$ cat src/rtl/bat_amateur_alu.sv
`default_nettype none
// ============================================================================
// Module   : bat_amateur_alu
// Purpose  : 8-bit sequential ALU feeding the microcode controller. Single
//            cycle arithmetic/logic ops plus an 8-step shift-add multiply.
//            ALU_REG = {2'b00, ILL, BUSY, V, N, C, Z}.
// Revision : 1.0 - initial release
// ============================================================================
module bat_amateur_alu #(
  parameter int WIDTH = 8
) (
  input  logic             CLK,
  input  logic             RST,
  input  logic [WIDTH-1:0] A_IN,
  input  logic [WIDTH-1:0] B_IN,
  input  logic             ALU_EN,
  input  logic [4:0]       ALU_OP,
  output logic [WIDTH-1:0] BUS_OUT,
  output logic             RESULT_VALID,
  output logic [7:0]       ALU_REG
);

  localparam logic [4:0] OP_PASSA = 5'h00;
  localparam logic [4:0] OP_PASSB = 5'h01;
  localparam logic [4:0] OP_ADD   = 5'h02;
  localparam logic [4:0] OP_ADC   = 5'h03;
  localparam logic [4:0] OP_SUB   = 5'h04;
  localparam logic [4:0] OP_SBC   = 5'h05;
  localparam logic [4:0] OP_AND   = 5'h06;
  localparam logic [4:0] OP_OR    = 5'h07;
  localparam logic [4:0] OP_XOR   = 5'h08;
  localparam logic [4:0] OP_NOT   = 5'h09;
  localparam logic [4:0] OP_INC   = 5'h0A;
  localparam logic [4:0] OP_DEC   = 5'h0B;
  localparam logic [4:0] OP_SHL   = 5'h0C;
  localparam logic [4:0] OP_SHR   = 5'h0D;
  localparam logic [4:0] OP_ROL   = 5'h0E;
  localparam logic [4:0] OP_ROR   = 5'h0F;
  localparam logic [4:0] OP_CMP   = 5'h10;
  localparam logic [4:0] OP_MUL   = 5'h11;
  localparam logic [4:0] OP_MULH  = 5'h12;

  localparam int               CNT_W     = $clog2(WIDTH);
  localparam logic [CNT_W-1:0] LAST_STEP = CNT_W'(WIDTH - 1);
  localparam logic [WIDTH-1:0] ONE       = WIDTH'(1);
  localparam logic [WIDTH-1:0] MAX_POS   = {1'b0, {(WIDTH-1){1'b1}}};
  localparam logic [WIDTH-1:0] MIN_NEG   = {1'b1, {(WIDTH-1){1'b0}}};

  typedef enum logic [0:0] {
    ST_IDLE    = 1'b0,
    ST_MUL_RUN = 1'b1
  } state_t;

  state_t state, state_next;

  logic                 flag_z, flag_c, flag_n, flag_v, flag_ill;
  logic [CNT_W-1:0]     step_cnt;
  logic [2*WIDTH-1:0]   mul_mcand;
  logic [2*WIDTH-1:0]   mul_acc;
  logic [WIDTH-1:0]     mul_mplier;
  logic [WIDTH-1:0]     mul_hi;

  logic                 busy;
  logic                 mul_last;
  logic [2*WIDTH-1:0]   mul_step_acc;
  logic [WIDTH:0]       add_full;
  logic [WIDTH:0]       sub_full;
  logic                 add_cin, sub_cin;

  logic [WIDTH-1:0]     res;
  logic                 res_c, res_v;
  logic                 wr_bus, wr_flags, legal;

  assign busy     = (state == ST_MUL_RUN);
  assign mul_last = busy && (step_cnt == LAST_STEP);

  // Carry/borrow-in only participates for the "with carry" variants.
  assign add_cin  = (ALU_OP == OP_ADC) && flag_c;
  assign sub_cin  = (ALU_OP == OP_SBC) && flag_c;
  assign add_full = {1'b0, A_IN} + {1'b0, B_IN} + {{WIDTH{1'b0}}, add_cin};
  // Bit WIDTH of the 9-bit difference is the borrow out.
  assign sub_full = {1'b0, A_IN} - {1'b0, B_IN} - {{WIDTH{1'b0}}, sub_cin};

  // One shift-add step: add the shifted multiplicand when the multiplier LSB is set.
  assign mul_step_acc = mul_acc + (mul_mplier[0] ? mul_mcand : {(2*WIDTH){1'b0}});

  // Status byte is built only from registers.
  assign ALU_REG = {2'b00, flag_ill, busy, flag_v, flag_n, flag_c, flag_z};

  // State register.
  always_ff @(posedge CLK) begin
    if (!RST) state <= ST_IDLE;
    else      state <= state_next;
  end

  // Next-state logic: MUL is the only op that leaves IDLE.
  always_comb begin
    state_next = state;
    case (state)
      ST_IDLE:    if (ALU_EN && (ALU_OP == OP_MUL)) state_next = ST_MUL_RUN;
      ST_MUL_RUN: if (mul_last) state_next = ST_IDLE;
      default:    state_next = ST_IDLE;
    endcase
  end

  // Single-cycle result, carry and overflow for the op currently presented.
  always_comb begin
    res      = '0;
    res_c    = flag_c;
    res_v    = 1'b0;
    wr_bus   = 1'b1;
    wr_flags = 1'b1;
    legal    = 1'b1;
    case (ALU_OP)
      OP_PASSA: begin res = A_IN; res_c = 1'b0; end
      OP_PASSB: begin res = B_IN; res_c = 1'b0; end
      OP_ADD, OP_ADC: begin
        res   = add_full[WIDTH-1:0];
        res_c = add_full[WIDTH];
        res_v = (A_IN[WIDTH-1] == B_IN[WIDTH-1]) && (add_full[WIDTH-1] != A_IN[WIDTH-1]);
      end
      OP_SUB, OP_SBC, OP_CMP: begin
        res    = sub_full[WIDTH-1:0];
        res_c  = sub_full[WIDTH];
        res_v  = (A_IN[WIDTH-1] != B_IN[WIDTH-1]) && (sub_full[WIDTH-1] != A_IN[WIDTH-1]);
        wr_bus = (ALU_OP != OP_CMP);
      end
      OP_AND: begin res = A_IN & B_IN; res_c = 1'b0; end
      OP_OR:  begin res = A_IN | B_IN; res_c = 1'b0; end
      OP_XOR: begin res = A_IN ^ B_IN; res_c = 1'b0; end
      OP_NOT: begin res = ~A_IN;       res_c = 1'b0; end
      OP_INC: begin
        res   = A_IN + ONE;
        res_c = (A_IN == {WIDTH{1'b1}});
        res_v = (A_IN == MAX_POS);
      end
      OP_DEC: begin
        res   = A_IN - ONE;
        res_c = (A_IN == {WIDTH{1'b0}});
        res_v = (A_IN == MIN_NEG);
      end
      OP_SHL: begin res = {A_IN[WIDTH-2:0], 1'b0};   res_c = A_IN[WIDTH-1]; end
      OP_SHR: begin res = {1'b0, A_IN[WIDTH-1:1]};   res_c = A_IN[0];       end
      OP_ROL: begin res = {A_IN[WIDTH-2:0], flag_c}; res_c = A_IN[WIDTH-1]; end
      OP_ROR: begin res = {flag_c, A_IN[WIDTH-1:1]}; res_c = A_IN[0];       end
      OP_MUL: begin wr_bus = 1'b0; wr_flags = 1'b0; end
      OP_MULH: begin res = mul_hi; wr_flags = 1'b0; end
      default: begin legal = 1'b0; wr_bus = 1'b0; wr_flags = 1'b0; end
    endcase
  end

  // Datapath: accept ops in IDLE, run the multiplier while busy.
  always_ff @(posedge CLK) begin
    if (!RST) begin
      BUS_OUT      <= '0;
      RESULT_VALID <= 1'b0;
      flag_z       <= 1'b0;
      flag_c       <= 1'b0;
      flag_n       <= 1'b0;
      flag_v       <= 1'b0;
      flag_ill     <= 1'b0;
      step_cnt     <= '0;
      mul_mcand    <= '0;
      mul_acc      <= '0;
      mul_mplier   <= '0;
      mul_hi       <= '0;
    end else begin
      RESULT_VALID <= 1'b0;
      if (!busy) begin
        if (ALU_EN) begin
          if (legal) begin
            flag_ill <= 1'b0;
            if (ALU_OP == OP_MUL) begin
              mul_mcand  <= {{WIDTH{1'b0}}, A_IN};
              mul_mplier <= B_IN;
              mul_acc    <= '0;
              step_cnt   <= '0;
            end
            if (wr_bus) begin
              BUS_OUT      <= res;
              RESULT_VALID <= 1'b1;
            end
            if (wr_flags) begin
              flag_z <= (res == {WIDTH{1'b0}});
              flag_c <= res_c;
              flag_n <= res[WIDTH-1];
              flag_v <= res_v;
            end
          end else begin
            flag_ill <= 1'b1;
          end
        end
      end else begin
        mul_acc    <= mul_step_acc;
        mul_mcand  <= {mul_mcand[2*WIDTH-2:0], 1'b0};
        mul_mplier <= {1'b0, mul_mplier[WIDTH-1:1]};
        step_cnt   <= step_cnt + CNT_W'(1);
        if (mul_last) begin
          BUS_OUT      <= mul_step_acc[WIDTH-1:0];
          mul_hi       <= mul_step_acc[2*WIDTH-1:WIDTH];
          RESULT_VALID <= 1'b1;
          step_cnt     <= '0;
          flag_z       <= (mul_step_acc == {(2*WIDTH){1'b0}});
          flag_c       <= (mul_step_acc[2*WIDTH-1:WIDTH] != {WIDTH{1'b0}});
          flag_n       <= 1'b0;
          flag_v       <= 1'b0;
        end
      end
    end
  end

endmodule
`default_nettype wire
$ cat config.mk
export PLATFORM = asap7
export DESIGN_NAME = bat_amateur_alu
export DESIGN_NICKNAME = d
export VERILOG_FILES = /design/src/rtl/bat_amateur_alu.sv
export SDC_FILE = /design/constraint.sdc
export NUM_CORES = 1
export LEC_CHECK = 0
export BUFFER_PORTS_ARGS = -buffer_cell BUFx2_ASAP7_75t_R
export CAP_MARGIN = 40
export CORE_MARGIN = 1.2
export CORE_UTILIZATION = 35
export CORNER = TC
export DETAILED_ROUTE_END_ITERATION = 7
export GPL_TIMING_DRIVEN = 0
export SETUP_SLACK_MARGIN = 30.0
export SYNTH_ARGS = -nofsm -noshare
export SYNTH_HDL_FRONTEND = slang
export SYNTH_SLANG_ARGS = --single-unit
$ cat constraint.sdc
# times in ps, capacitances in fF
create_clock -name CLK -period 740 [get_ports CLK]
set_input_delay 74 -clock CLK [delete_from_list [all_inputs] [get_ports CLK]]
set_output_delay 74 -clock CLK [all_outputs]
set_load 10 [all_outputs]
After elaboration in Yosys (flattened, before gate mapping)
Cells that the tools add are included.
{"block": "word_totals", "register_bits": 66, "output_inout_bits": 17, "wordCells": 147}
{"block": "classes", "add_sub_neg": 8, "eq_ne": 28, "muxes": 57, "bitwise_logic": 6, "n_reduce_logical": 33}
{"op": "16-bit two-way mux", "n": 9}
{"op": "8-bit case mux with 15 select lines", "n": 1}
{"op": "5-bit by 4-bit equality test with 1-bit output (second input constant)", "n": 8}
{"op": "8-bit two-way mux", "n": 5}
{"op": "1-bit two-way mux", "n": 29}
{"op": "7-bit two-way mux", "n": 4}
{"op": "5-bit by 3-bit equality test with 1-bit output (second input constant)", "n": 4}
{"op": "19-bit OR reduction", "n": 1}
{"op": "17-bit OR reduction", "n": 1}
{"op": "16-bit adder", "n": 1}
{"op": "8-bit equality test (second input constant)", "n": 2}
{"op": "16-bit zero test", "n": 1}
{"op": "8-bit zero test", "n": 2}
{"op": "8-bit nonzero test", "n": 2}
{"op": "5-bit equality test (second input constant)", "n": 3}
{"op": "3-bit two-way mux", "n": 5}
{"op": "15-bit OR reduction", "n": 1}
{"op": "5-bit by 2-bit equality test with 1-bit output (second input constant)", "n": 2}
{"op": "2-bit nonzero test", "n": 5}
{"op": "8-bit by 8-bit adder with 9-bit output", "n": 1}
{"op": "9-bit by 1-bit adder with 9-bit output", "n": 1}
{"op": "8-bit by 8-bit subtractor with 9-bit output", "n": 1}
{"op": "9-bit by 1-bit subtractor with 9-bit output", "n": 1}
{"op": "8-bit by 1-bit adder with 8-bit output (second input constant)", "n": 1}
{"op": "26 further kinds", "n": 41}

Logic depth before layout (Yosys ltp)
Gate-level depths: netlist of run 1.
{"block": "logic_depth", "depth_word": 10, "ltp_mapped": 17, "depth_no_buf": 16}

Least setup slack after synthesis of run 1
No wires, ideal clock.
{"block": "synth_timing", "path_kind": "register to register", "startpoint": "reg mul_mplier[0]", "endpoint": "reg flag_c", "setup_time_ps": 19.5, "t_arrival_ps": 557.2, "setup_slack_ps": 163.3, "path_stages_with_launch": 17, "n_path_buf": 4, "synth_period_minus_slack_ps": 576.7, "path_cell_list": "DFFHQNx1 -> BUFx12f -> BUFx3 -> BUFx3 -> BUFx2 -> OR2x2 -> FAx1 -> FAx1 -> AO21x1 -> AO221x1 -> AND3x2 -> OR4x1 -> AO21x1 -> OA211x2 -> OA211x2 -> NAND2x1 -> AO21x1"}
{"block": "synth_between", "elab_chain_cells": 5}
{"item": "start, declared", "line_no": "60", "text": "logic [WIDTH-1:0] mul_mplier;"}
{"item": "start signal, assigned", "line_no": "196", "text": "mul_mplier <= {1'b0, mul_mplier[WIDTH-1:1]};"}
{"item": "16-bit two-way mux", "line_no": "85", "text": "assign mul_step_acc = mul_acc + (mul_mplier[0] ? mul_mcand : {(2*WIDTH){1'b0}});"}
{"item": "16-bit adder", "line_no": "85"}
{"item": "8-bit nonzero test", "line_no": "204", "text": "flag_c <= (mul_step_acc[2*WIDTH-1:WIDTH] != {WIDTH{1'b0}});"}
{"item": "1-bit two-way mux", "line_no": "198", "text": "if (mul_last) begin"}
{"item": "1-bit two-way mux", "line_no": "169", "text": "if (!busy) begin"}
{"item": "end signal, assigned", "line_no": "185", "text": "flag_c <= res_c;"}
{"item": "end signal, assigned", "line_no": "204"}
{"item": "end, declared", "line_no": "56", "text": "logic flag_z, flag_c, flag_n, flag_v, flag_ill;"}
Every way passes these cells. The select of a mux whose other input is x is not followed.
A chain may end at the register's enable or synchronous reset.

Final worst setup path of run 1
{"block": "layout_timing", "startpoint": "reg mul_mplier[0]", "endpoint": "reg flag_z"}
{"block": "layout_between", "elab_chain_cells": 5}
{"item": "16-bit two-way mux", "line_no": "85"}
{"item": "16-bit adder", "line_no": "85"}
{"item": "16-bit zero test", "line_no": "203", "text": "flag_z <= (mul_step_acc == {(2*WIDTH){1'b0}});"}
{"item": "1-bit two-way mux", "line_no": "198"}
{"item": "1-bit two-way mux", "line_no": "169"}
{"item": "end signal, assigned", "line_no": "184", "text": "flag_z <= (res == {WIDTH{1'b0}});"}
{"item": "end signal, assigned", "line_no": "203"}
{"item": "end, declared", "line_no": "56"}
Every way passes these cells. The select of a mux whose other input is x is not followed.

==> metrics.txt, run 1 <==
run status complete, no violations; count of nets left with antenna violations after detail routing 0; portion of the post-synthesis area used by sequential elements 0.201; clock network latency to the later pin of the worst-skew pair 65 ps; global-route wire length before repair 3780 um; overall via count from detail_route 7746; Final Critical Period 644 ps; Hold Violations, Final 0; DRC violation count after routing 0; number of inserted diodes 0; mean instance size in the synthesized netlist approximately 0.12 um^2; path category of the worst min-delay check primary input to flip-flop; hold bufs inserted after CTS 0; Placed Instances 974; count of synthesis-stage warnings from yosys 1; number of buffers created by CTS 9; sinks on the clock net 66; reported leakage power 0.100 uW; violation count after the first detailed-routing iteration about 160; TritonCTS clock tree done; netlist area before placement 95.6 um^2; port bufs 28; fraction of final layout cells with drive strength greater than 1 0.403; FFs w/ async S/R, synth 0; highest net fanout along the worst path 10; required time of the critical path 792 ps; 1st-pass router iterations 4; M3 WL post-DR roughly 1200 um; CP Cell Sequence BUFx12f > BUFx3 > BUFx3 > BUFx2 > OR2x2 > FAx1 > FAx1 > AO21x1 > AO221x1 > AND3x2 > OR4x1 > NAND2x1 > XNOR2x2 > AND5x1 > AND3x1 > AO21x2; RSZ-0062 raised after global routing no; final routed wirelength across all metal layers 2520 um; Worst EP arrival ~700 ps; post-cts resize count 0; WL/cell between 2 and 3 um; Die Width 18.9 um; portion of the clock cycle consumed by the worst path in the final layout 0.870; power density over the cells approximately 2600 nW/um^2; synthesized instance count 825; maximum achievable frequency 1550 MHz; synth unique cells 44; FF+latch count, synth 66; total length of routed M4 wires 253 um; remaining max-slew budget at the tightest pin 0.676; CTS Root Cell BUFx4_ASAP7_75t_R; CP delay by family, top simple AND/OR/NAND/NOR gates; io pins 41; DRT M2 WL 1030 um; clock tree buffer depth 2; count of endpoints failing setup in the final report 0; largest net degree at the start of global routing 12; via count of the first global-routing pass 6825; number of pins exceeding their max-slew limit in the final report 0; post-detail-place hpwl 1940 um; slowest cell on the critical path DFFHQNx1_ASAP7_75t_R; kind of launch point of the worst setup path flip-flop; weighted congestion at the end of routability-driven global placement ~0.6; type of the worst setup path flip-flop to flip-flop; post-CTS setup repair buffer count 0; count of placed standard cells in the final layout, fillers left out 990; Die Ht 18.9 um; type of destination of the critical path flip-flop; skew final 4.66 ps; area growth from synthesis to layout 7.82%; number of H-tree levels 3; Crit path buffers/inverters 4; Worst Max-Slew Pin Slew 104 ps; number of placement rows 60; Initial Util 0.358; maximum cell stage delay along the critical path 61 ps; GRT Total Usage 0.0832; most frequently used flop master after synthesis DFFHQNx1_ASAP7_75t_R; remaining global-route overflow 0; number of fill cells 1405; core region area 267 um^2; Util after Layout 0.386; via/cell ratio roughly 7.8; multi-input logic area 66.3 um^2; Worst VDD drop around 1.2 mV; Die Area approximately 360 um^2; # Max-Cap Violations 0; power after layout about 270 uW; post-route worst hold slack 55.9 ps; setup TNS 0 ps; Layout Nets 901; Storage cell area about 19 um^2; clock transition at the registers of the reported paths 22 ps
## area by class of cell
type | instances | area share
multi-input cells | 602 | 0.643
flip-flops and latches | 66 | 0.187
plain buffers | 76 | 0.0632
inverters | 80 | 0.0345
well taps | 120 | 0.0339
repair buffers | 28 | 0.0198
clock buffers | 14 | 0.0167
clock inverters | 2 | 0.00170
tie cells | 2 | 0.000849
## path summary, 6_finish.rpt
| check | from | end | slack (ps) | cells past startpoint |
|---|---|---|---|---|
| worst min-delay path | RST | mul_mplier[0] | 56 | 3 |
| worst max-delay path | mul_mplier[0] | flag_z | 96 | 16 |
| worst min register to register | BUS_OUT[7] | BUS_OUT[7] | 58 | 1 |
| worst max register to register | mul_mplier[0] | flag_z | 96 | 16 |
## routing by layer
layer  share of wire  GRT usage  vias up
M5             0.021     0.0166        0
M7                 0          0        -
M6                 0          0        0
M1                 -          -     2935
M4              0.10     0.0190       53
M2              0.41      0.211     4270
M3              0.47      0.158      488
## metrics by stage
stage	area, um^2	worst slack [ps]
2_1_floorplan	95.7	163
3_3_place_gp	101	106
3_5_place_dp	101	105
4_1_cts	103	105
5_1_grt	103	84.0
6_report	103	96.2
## cell usage in the layout, fill, tap and decap left out, types with 6 or more instances in the layout
cell type	Yosys	routed
OR4x1_ASAP7_75t_R	20	20
NAND2x1_ASAP7_75t_R	69	69
AOI21x1_ASAP7_75t_R	13	13
INVx1_ASAP7_75t_R	76	76
BUFx3_ASAP7_75t_R	16	16
AO21x1_ASAP7_75t_R	51	51
XOR2x2_ASAP7_75t_R	8	8
AND5x1_ASAP7_75t_R	8	8
OR5x1_ASAP7_75t_R	13	13
XNOR2x2_ASAP7_75t_R	36	36
AND3x1_ASAP7_75t_R	31	31
OA211x2_ASAP7_75t_R	45	45
AND2x2_ASAP7_75t_R	31	31
AOI211x1_ASAP7_75t_R	12	12
AOI22x1_ASAP7_75t_R	10	10
OR2x2_ASAP7_75t_R	31	31
BUFx2_ASAP7_75t_R	53	82
OAI21x1_ASAP7_75t_R	13	13
DFFHQNx1_ASAP7_75t_R	66	66
OA21x2_ASAP7_75t_R	47	47
AND4x1_ASAP7_75t_R	12	12
AO32x1_ASAP7_75t_R	6	6
NOR2x1_ASAP7_75t_R	41	41
MAJx2_ASAP7_75t_R	14	14
AO221x1_ASAP7_75t_R	7	7
OR3x1_ASAP7_75t_R	41	41
BUFx4_ASAP7_75t_R	0	9
FAx1_ASAP7_75t_R	12	12
## power by group
part,total (uW),switching [uW],leakage (uW),internal (uW)
registers,109,1.11,0.0145,108
clock network,84.0,40.2,0.00240,43.8
logic,73.0,41.7,0.0832,31.2
## synthesized netlist by cell type, types with 16 or more instances
master	instances	area, um^2
INVx1_ASAP7_75t_R	76	3.32
NAND2x1_ASAP7_75t_R	69	6.04
DFFHQNx1_ASAP7_75t_R	66	19.2
BUFx2_ASAP7_75t_R	53	3.86
AO21x1_ASAP7_75t_R	51	4.46
OA21x2_ASAP7_75t_R	47	4.80
OA211x2_ASAP7_75t_R	45	5.25
NOR2x1_ASAP7_75t_R	41	3.59
OR3x1_ASAP7_75t_R	41	3.59
XNOR2x2_ASAP7_75t_R	36	5.77
AND2x2_ASAP7_75t_R	31	2.71
AND3x1_ASAP7_75t_R	31	2.71
OR2x2_ASAP7_75t_R	31	2.71
OR4x1_ASAP7_75t_R	20	2.04
BUFx3_ASAP7_75t_R	16	1.40
## cell families (layout without fill, tap and decap cells)
family / Yosys count / count (layout) / synth area share
other: 1 / 2 / 0.000457
and+or+nand+nor: 304 / 304 / 0.294
buffers and inverters: 156 / 200 / 0.105
adders and majority gates: 26 / 26 / 0.0448
xor gates and xnor gates: 48 / 48 / 0.0811
DFF: 66 / 66 / 0.201
AOI/OAI and AO/OA: 224 / 224 / 0.273
## flip-flops by register name, indices dropped and copies added (netlist names)
name          count
BUS_OUT           8
flag_z            1
flag_n            1
mul_hi            8
flag_c            1
mul_mplier        8
busy              1
mul_acc          16
mul_mcand        16
RESULT_VALID      1
step_cnt          3
flag_v            1
flag_ill          1
## worst reg2reg max path: cells and delay by family (launching register included)
family	cells	stage delay, ps
AND/OR/NAND/NOR	6	214
buffers and inverters	4	139
adder cells (fa/ha/maj)	2	100
AO/OA/AOI/OAI	3	85
flip-flops	1	61
XOR/XNOR	1	34
(Power assumes the default switching activity.)
==> run 2: changes to the inputs <==
==> constraint.sdc (replaced) <==
# times in ps, capacitances in fF
create_clock -name CLK -period 520 [get_ports CLK]
set_input_delay 52 -clock CLK [delete_from_list [all_inputs] [get_ports CLK]]
set_output_delay 52 -clock CLK [all_outputs]
set_load 10 [all_outputs]
==> run 2 against run 1 <==
  * The run now ends with setup timing unresolved
  * Largest power group unchanged
  * Global-route usage hardly changed
  * Sequential power is 42% higher
  * Flip-flop and latch count stayed put
  * Largest cell class unchanged
  * Register-to-register slack worse by 140 ps
==> metrics.txt, run 2 (synthesized netlist as in run 1, its figures left out) <==
power after layout 360 uW (+36%); WL/cell 2.55 um (about the same); run status complete, but fails checks; start of the worst register-to-register path mul_mplier[0]; failing checks setup timing; M2 Usage GRT 0.210 (-0.000892); RSZ-0062 raised after global routing yes; kind of launch point of the worst setup path flip-flop; M3 usage 0.162 (+0.00320); io pins 41 (unchanged); commonest cells after routing, fill and taps aside BUFx2_ASAP7_75t_R, INVx1_ASAP7_75t_R, NAND2x1_ASAP7_75t_R, DFFHQNx1_ASAP7_75t_R, AO21x1_ASAP7_75t_R; clock tree buffer depth 2 (unchanged); Hold Violations, Final 0 (unchanged); M4 track demand over resource 0.0204 (+0.00140); CTS Root Cell BUFx4_ASAP7_75t_R; most common cell after layout, fill and taps aside BUFx2_ASAP7_75t_R; Die Area 358 um^2 (unchanged); Worst EP arrival 612 ps (-84 ps); skew final 5.29 ps (+0.630 ps); number of inserted diodes 0 (unchanged); worst-case reg-to-reg path depth 15 (-1); layer with the highest usage after global routing M2; number of pins exceeding their max-slew limit in the final report 0 (unchanged); area growth from synthesis to layout 10.1%; TritonCTS clock tree done; path category of the worst min-delay check primary input to flip-flop; via/cell ratio 7.88 (+0.65%); number of buffers created by CTS 9 (unchanged); reported leakage power 0.105 uW (+5.3%); Die Width 18.9 um (unchanged); remaining global-route overflow 0 (unchanged); destination of the worst register-to-register timing path flag_c; Min-Delay Path Depth 3 (unchanged); violation count after the first detailed-routing iteration 169 (+3.0%); Place WS -79.0 ps (-184 ps); 1st-pass router iterations 4 (unchanged); portion of the clock cycle consumed by the worst path in the final layout 1.08 (+0.210); number of H-tree levels 3 (unchanged); Initial Util 0.358 (unchanged); Final WS setup -41.4 ps (-138 ps); # Max-Cap Violations 0 (unchanged); clock network latency to the later pin of the worst-skew pair 64 ps (about the same); standard cell area after detailed placement 102 um^2 (+0.82%); weighted congestion at the end of routability-driven global placement 0.601 (+1.5%); largest net degree at the start of global routing 11 (-1); post-route cell area 105 um^2 (+2.1%); Layout Nets 914 (+1.4%); Final Critical Period 561 ps (-82.4 ps); type of the worst setup path flip-flop to flip-flop; DRC violation count after routing 0 (unchanged); setup slack on the worst flop-to-flop path -41 ps (-138 ps); port bufs 28 (unchanged); Worst setup startpoint mul_mplier[0]; final routed wirelength across all metal layers 2550 um (+1.1%); GRT Total Usage 0.0834 (+0.000192); largest registers mul_acc x16, mul_mcand x16; Util after Layout 0.394 (+0.00809); capturing element of the worst setup path flag_c; via count of the first global-routing pass 6886 (+0.89%); highest net fanout along the worst path 5 (-5); number of placement rows 60 (unchanged); fraction of final layout cells with drive strength greater than 1 0.420 (+0.0161); post-detail-place hpwl 1960 um (+0.72%); overall via count from detail_route 7891 (+1.9%); Die Ht 18.9 um (unchanged); remaining max-slew budget at the tightest pin 0.677 (+0.00187); required time of the critical path 570 ps (-221 ps); count of nets left with antenna violations after detail routing 0 (unchanged); hold bufs inserted after CTS 0 (unchanged); global-route wire length before repair 3820 um (+1.0%); maximum achievable frequency 1780 MHz (+15%); sinks on the clock net 66 (unchanged); clock transition at the registers of the reported paths 22 ps (about the same); count of endpoints failing setup in the final report 6 (+6); core region area 267 um^2 (unchanged); Worst Max-Slew Pin Slew 103 ps (-0.600 ps); setup TNS -166 ps (-166 ps); power density over the cells 3420 nW/um^2 (+33%); Worst VDD drop 1.48 mV (+24%); type of destination of the critical path flip-flop
==> run 2: changes by cell type in the layout (fill, tap and decap cells not counted), moves of 2 or more <==
cell,change
INVx1_ASAP7_75t_R,-4
BUFx3_ASAP7_75t_R,+8
INVx2_ASAP7_75t_R,+4
BUFx6f_ASAP7_75t_R,+3
AND3x4_ASAP7_75t_R,+2
BUFx10_ASAP7_75t_R,-2
BUFx12f_ASAP7_75t_R,+3
==> run 2: worst min path at each step <==
| stage | start | endpoint |
|---|---|---|
| 3_3_place_gp | BUS_OUT[7] | BUS_OUT[7] |
| 2_1_floorplan | BUS_OUT[7] | BUS_OUT[7] |
| 5_1_grt | RST | mul_mplier[0] |
| 4_1_cts | RST | mul_mplier[0] |
| 6_report | RST | mul_mplier[0] |
| 3_5_place_dp | mul_mplier[1] | mul_mplier[0] |
==> run 2: final cells by class <==
type	instances	area, um^2
buffer	76	7.38
clock buffer	13	1.34
clock inverter	2	0.146
fill	1389	162
inverter	80	3.62
multi-input combinational	602	66.7
sequential	66	19.2
tap	120	3.50
tie	2	0.0875
timing repair buffer	41	3.24
==> run 2: per-layer routing <==
metal	share of wire	wire length (um)
M3	0.48	1210
M4	0.093	237
M6	0.00039	1
M2	0.41	1060
M5	0.016	40
M7	0	0
==> run 2: what timing repair did <==
action / 4_1_cts / 5_1_grt
gates resized for setup: 2 / 9
setup buffers: 7 / 6
pin swaps: 17 / 26
endpoints found under the hold margin: 0 / 0
endpoints found under the setup margin: 15 / 15
==> run 2: worst max-delay path, stage by stage (launching register included) <==
cell and delay [ps]:
DFFHQNx1_ASAP7_75t_R 55, BUFx12_ASAP7_75t_R 29, BUFx12f_ASAP7_75t_R 18, BUFx12f_ASAP7_75t_R 17, OR3x1_ASAP7_75t_R 37, FAx1_ASAP7_75t_R 44
FAx1_ASAP7_75t_R 45, AO21x1_ASAP7_75t_R 33, AO221x1_ASAP7_75t_R 38, AND3x4_ASAP7_75t_R 30, OR4x1_ASAP7_75t_R 54, AO21x1_ASAP7_75t_R 29
OA211x2_ASAP7_75t_R 37, OA211x2_ASAP7_75t_R 41, NAND2x1_ASAP7_75t_R 17, AO21x1_ASAP7_75t_R 20
==> run 2: through the flow <==
stage / std cells / hold slack (ps)
5_1_grt: 1002 / 31.7
6_report: 1002 / 33.3
4_1_cts: 996 / 31.8
3_3_place_gp: 974 / 59.4
2_1_floorplan: 826 / 56.4
3_5_place_dp: 974 / 60.1
==> run 2: power by group <==
part	total, uW	switching, uW	internal, uW
sequential	155	1.63	153
combinational	105	59.4	45.8
clock	100	54.1	46.2
==> run 3: changes to the inputs <==
==> constraint.sdc (replaced) <==
# times in ps, capacitances in fF
create_clock -name CLK -period 473 [get_ports CLK]
set_input_delay 47.3 -clock CLK [delete_from_list [all_inputs] [get_ports CLK]]
set_output_delay 47.3 -clock CLK [all_outputs]
set_load 10 [all_outputs]
==> run 3 against run 2 <==
  * Critical path type unchanged
  * Power increased by 16%
  * The run still ends with setup timing unresolved
  * Via count decreased by 0.23%
  * Clock power increased by 27%
  * Cell count increased by 1.8%
  * Sequential power increased by 9.7%
==> metrics.txt, run 3 (synthesized netlist as in run 1, its figures left out) <==
violation count after the first detailed-routing iteration 215 (+27%); largest net degree at the start of global routing 11 (unchanged); clock tree buffer depth 2 (unchanged); skew final 4.90 ps (-0.394 ps); Die Ht 18.9 um (unchanged); sinks on the clock net 66 (unchanged); type of destination of the critical path flip-flop; Util after Layout 0.407 (+0.0121); number of H-tree levels 3 (unchanged); global-route wire length before repair 3880 um (+1.5%); Layout Nets 932 (+2.0%); clock group share of total power 0.305 (+0.027); count of nets left with antenna violations after detail routing 0 (unchanged); DRT M2 WL 1080 um (+1.8%); 1st-pass router iterations 4 (unchanged); Final Critical Period 559 ps (-2.46 ps); hold bufs inserted after CTS 0 (unchanged); setup slack on the worst flop-to-flop path -86 ps (-45 ps); post-route cell area 108 um^2 (+3.1%); start of the worst register-to-register path mul_mplier[0]; clock transition at the registers of the reported paths 23 ps (+2 ps); Final WS setup -85.9 ps (-44.5 ps); run status complete, but fails checks; number of pins exceeding their max-slew limit in the final report 0 (unchanged); sequential share of power 0.408 (-0.021); overall via count from detail_route 7873 (-0.23%); port bufs 28 (unchanged); weighted congestion at the end of routability-driven global placement 0.582 (-3.1%); GRT Total Usage 0.0853 (+0.00191); relative contribution of combinational cells to total power 0.287 (-0.005); M3 WL post-DR 1220 um (+0.74%); Die Area 358 um^2 (unchanged); number of placement rows 60 (unchanged); core region area 267 um^2 (unchanged); power dissipated by switching net loads 128 uW (+11%); # Max-Cap Violations 0 (unchanged); TritonCTS clock tree done; Worst VDD drop 2.14 mV (+44%); worst-case hold path end point mul_mplier[7]; standard cell area after detailed placement 103 um^2 (+0.81%); fraction of power spent switching nets 0.307 (-0.0120); maximum achievable frequency 1790 MHz (+0.44%); CTS Root Cell BUFx4_ASAP7_75t_R; clock network latency to the later pin of the worst-skew pair 65 ps (about the same); power density over the cells 3840 nW/um^2 (+12%); area growth from synthesis to layout 13.4%; post-detail-place hpwl 1940 um (-0.93%); Die Width 18.9 um (unchanged); final routed wirelength across all metal layers 2590 um (+1.4%); largest registers mul_acc x16, mul_mcand x16; remaining global-route overflow 0 (unchanged); failing checks setup timing; WL/cell 2.54 um (-0.42%); io pins 41 (unchanged); fraction of final layout cells with drive strength greater than 1 0.441 (+0.0216); required time of the critical path 525 ps (-45 ps); most common cell after layout, fill and taps aside BUFx2_ASAP7_75t_R; number of inserted diodes 0 (unchanged); DRC violation count after routing 0 (unchanged); worst-case reg-to-reg path depth 16 (+1); kind of launch point of the worst setup path flip-flop; commonest cells after routing, fill and taps aside BUFx2_ASAP7_75t_R, INVx1_ASAP7_75t_R, NAND2x1_ASAP7_75t_R, DFFHQNx1_ASAP7_75t_R, AO21x1_ASAP7_75t_R; number of buffers created by CTS 9 (unchanged); Worst Max-Slew Pin Slew 111 ps (+8.01 ps); Min-Delay Path Depth 2 (-1); highest net fanout along the worst path 5 (unchanged); total length of routed M4 wires 242 um (+2.1%); reported leakage power 0.112 uW (+6.1%); Initial Util 0.358 (unchanged); RSZ-0062 raised after global routing yes; min-delay src B_IN[7]; Place WS -122 ps (-43.2 ps); remaining max-slew budget at the tightest pin 0.652 (-0.0250); Hold Violations, Final 0 (unchanged); count of endpoints failing setup in the final report 19 (+13); highest layer used for signal routing M5; type of the worst setup path flip-flop to flip-flop; portion of the clock cycle consumed by the worst path in the final layout 1.18 (+0.102); via count of the first global-routing pass 6810 (-1.1%); path category of the worst min-delay check primary input to flip-flop; destination of the worst register-to-register timing path flag_c; Power Internal 289 uW (+18%); Worst EP arrival 611 ps (about the same); via/cell ratio 7.72 (-2.0%)
-- run 3: power groups by stage --
stage                     Clock [uW]  Sequential [uW]  Combinational (uW)
final                            127              170                 120
after detailed placement           0              177                 117
after global placement             0              177                 117
after floorplan                    0              177                98.3
after CTS                        128              170                 118
after global routing             133              170                 124
-- run 3: per-stage QoR --
stage                     power [uW]  TNS [ps]  cells  hold WS (ps)
after floorplan                  275      -304    826          56.4
after global placement           294     -1147    974          58.7
after detailed placement         294     -1160    974          58.9
after CTS                        416      -825   1009          27.1
after global routing             428     -1067   1020          26.0
final                            417      -820   1020          29.2
-- run 3: final cells by class --
cell class	count	area, um^2
repair buffers	59	5.10
multi-input cells	602	67.2
inverters	80	3.69
fillers	1376	158
tie cells	2	0.0875
well taps	120	3.50
clock buffers	15	1.79
flip-flops and latches	66	19.2
plain buffers	76	7.86
-- run 3: routing by layer --
| layer | vias up | track usage |
|---|---|---|
| M1 | 2994 | - |
| M2 | 4361 | 0.212 |
| M3 | 468 | 0.167 |
| M4 | 50 | 0.0204 |
| M5 | 0 | 0.0146 |
| M6 | 0 | 0 |
| M7 | - | 0 |
-- run 3: worst max path at each step --
stage	cells after the start	to	slack [ps]	from
finish	16	flag_c	-86	mul_mplier[0]
global route	16	flag_c	-99	mul_mplier[0]
CTS	16	flag_c	-97	mul_mplier[0]
detailed placement	16	flag_c	-122	mul_mplier[0]
global placement	16	flag_c	-122	mul_mplier[0]
floorplan	16	flag_c	-66	mul_mplier[0]
-- run 3: worst max-delay path: stages, from the launching register on --
cell and delay, ps:
DFFHQNx1_ASAP7_75t_R 55, BUFx12_ASAP7_75t_R 30, BUFx12f_ASAP7_75t_R 18, BUFx12f_ASAP7_75t_R 17, BUFx12f_ASAP7_75t_R 16, OR2x2_ASAP7_75t_R 25
FAx1_ASAP7_75t_R 41, FAx1_ASAP7_75t_R 46, AO21x1_ASAP7_75t_R 33, AO221x1_ASAP7_75t_R 37, AND3x4_ASAP7_75t_R 28, OR4x1_ASAP7_75t_R 54
AO21x1_ASAP7_75t_R 29, OA211x2_ASAP7_75t_R 36, OA211x2_ASAP7_75t_R 41, NAND2x1_ASAP7_75t_R 16, AO21x1_ASAP7_75t_R 19
-- run 3: what timing repair did --
item	CTS	global route
pin swaps	25	30
setup buffers	20	11
hold endpoints to repair	0	0
gates resized for setup	10	11
endpoints found under the setup margin	28	29
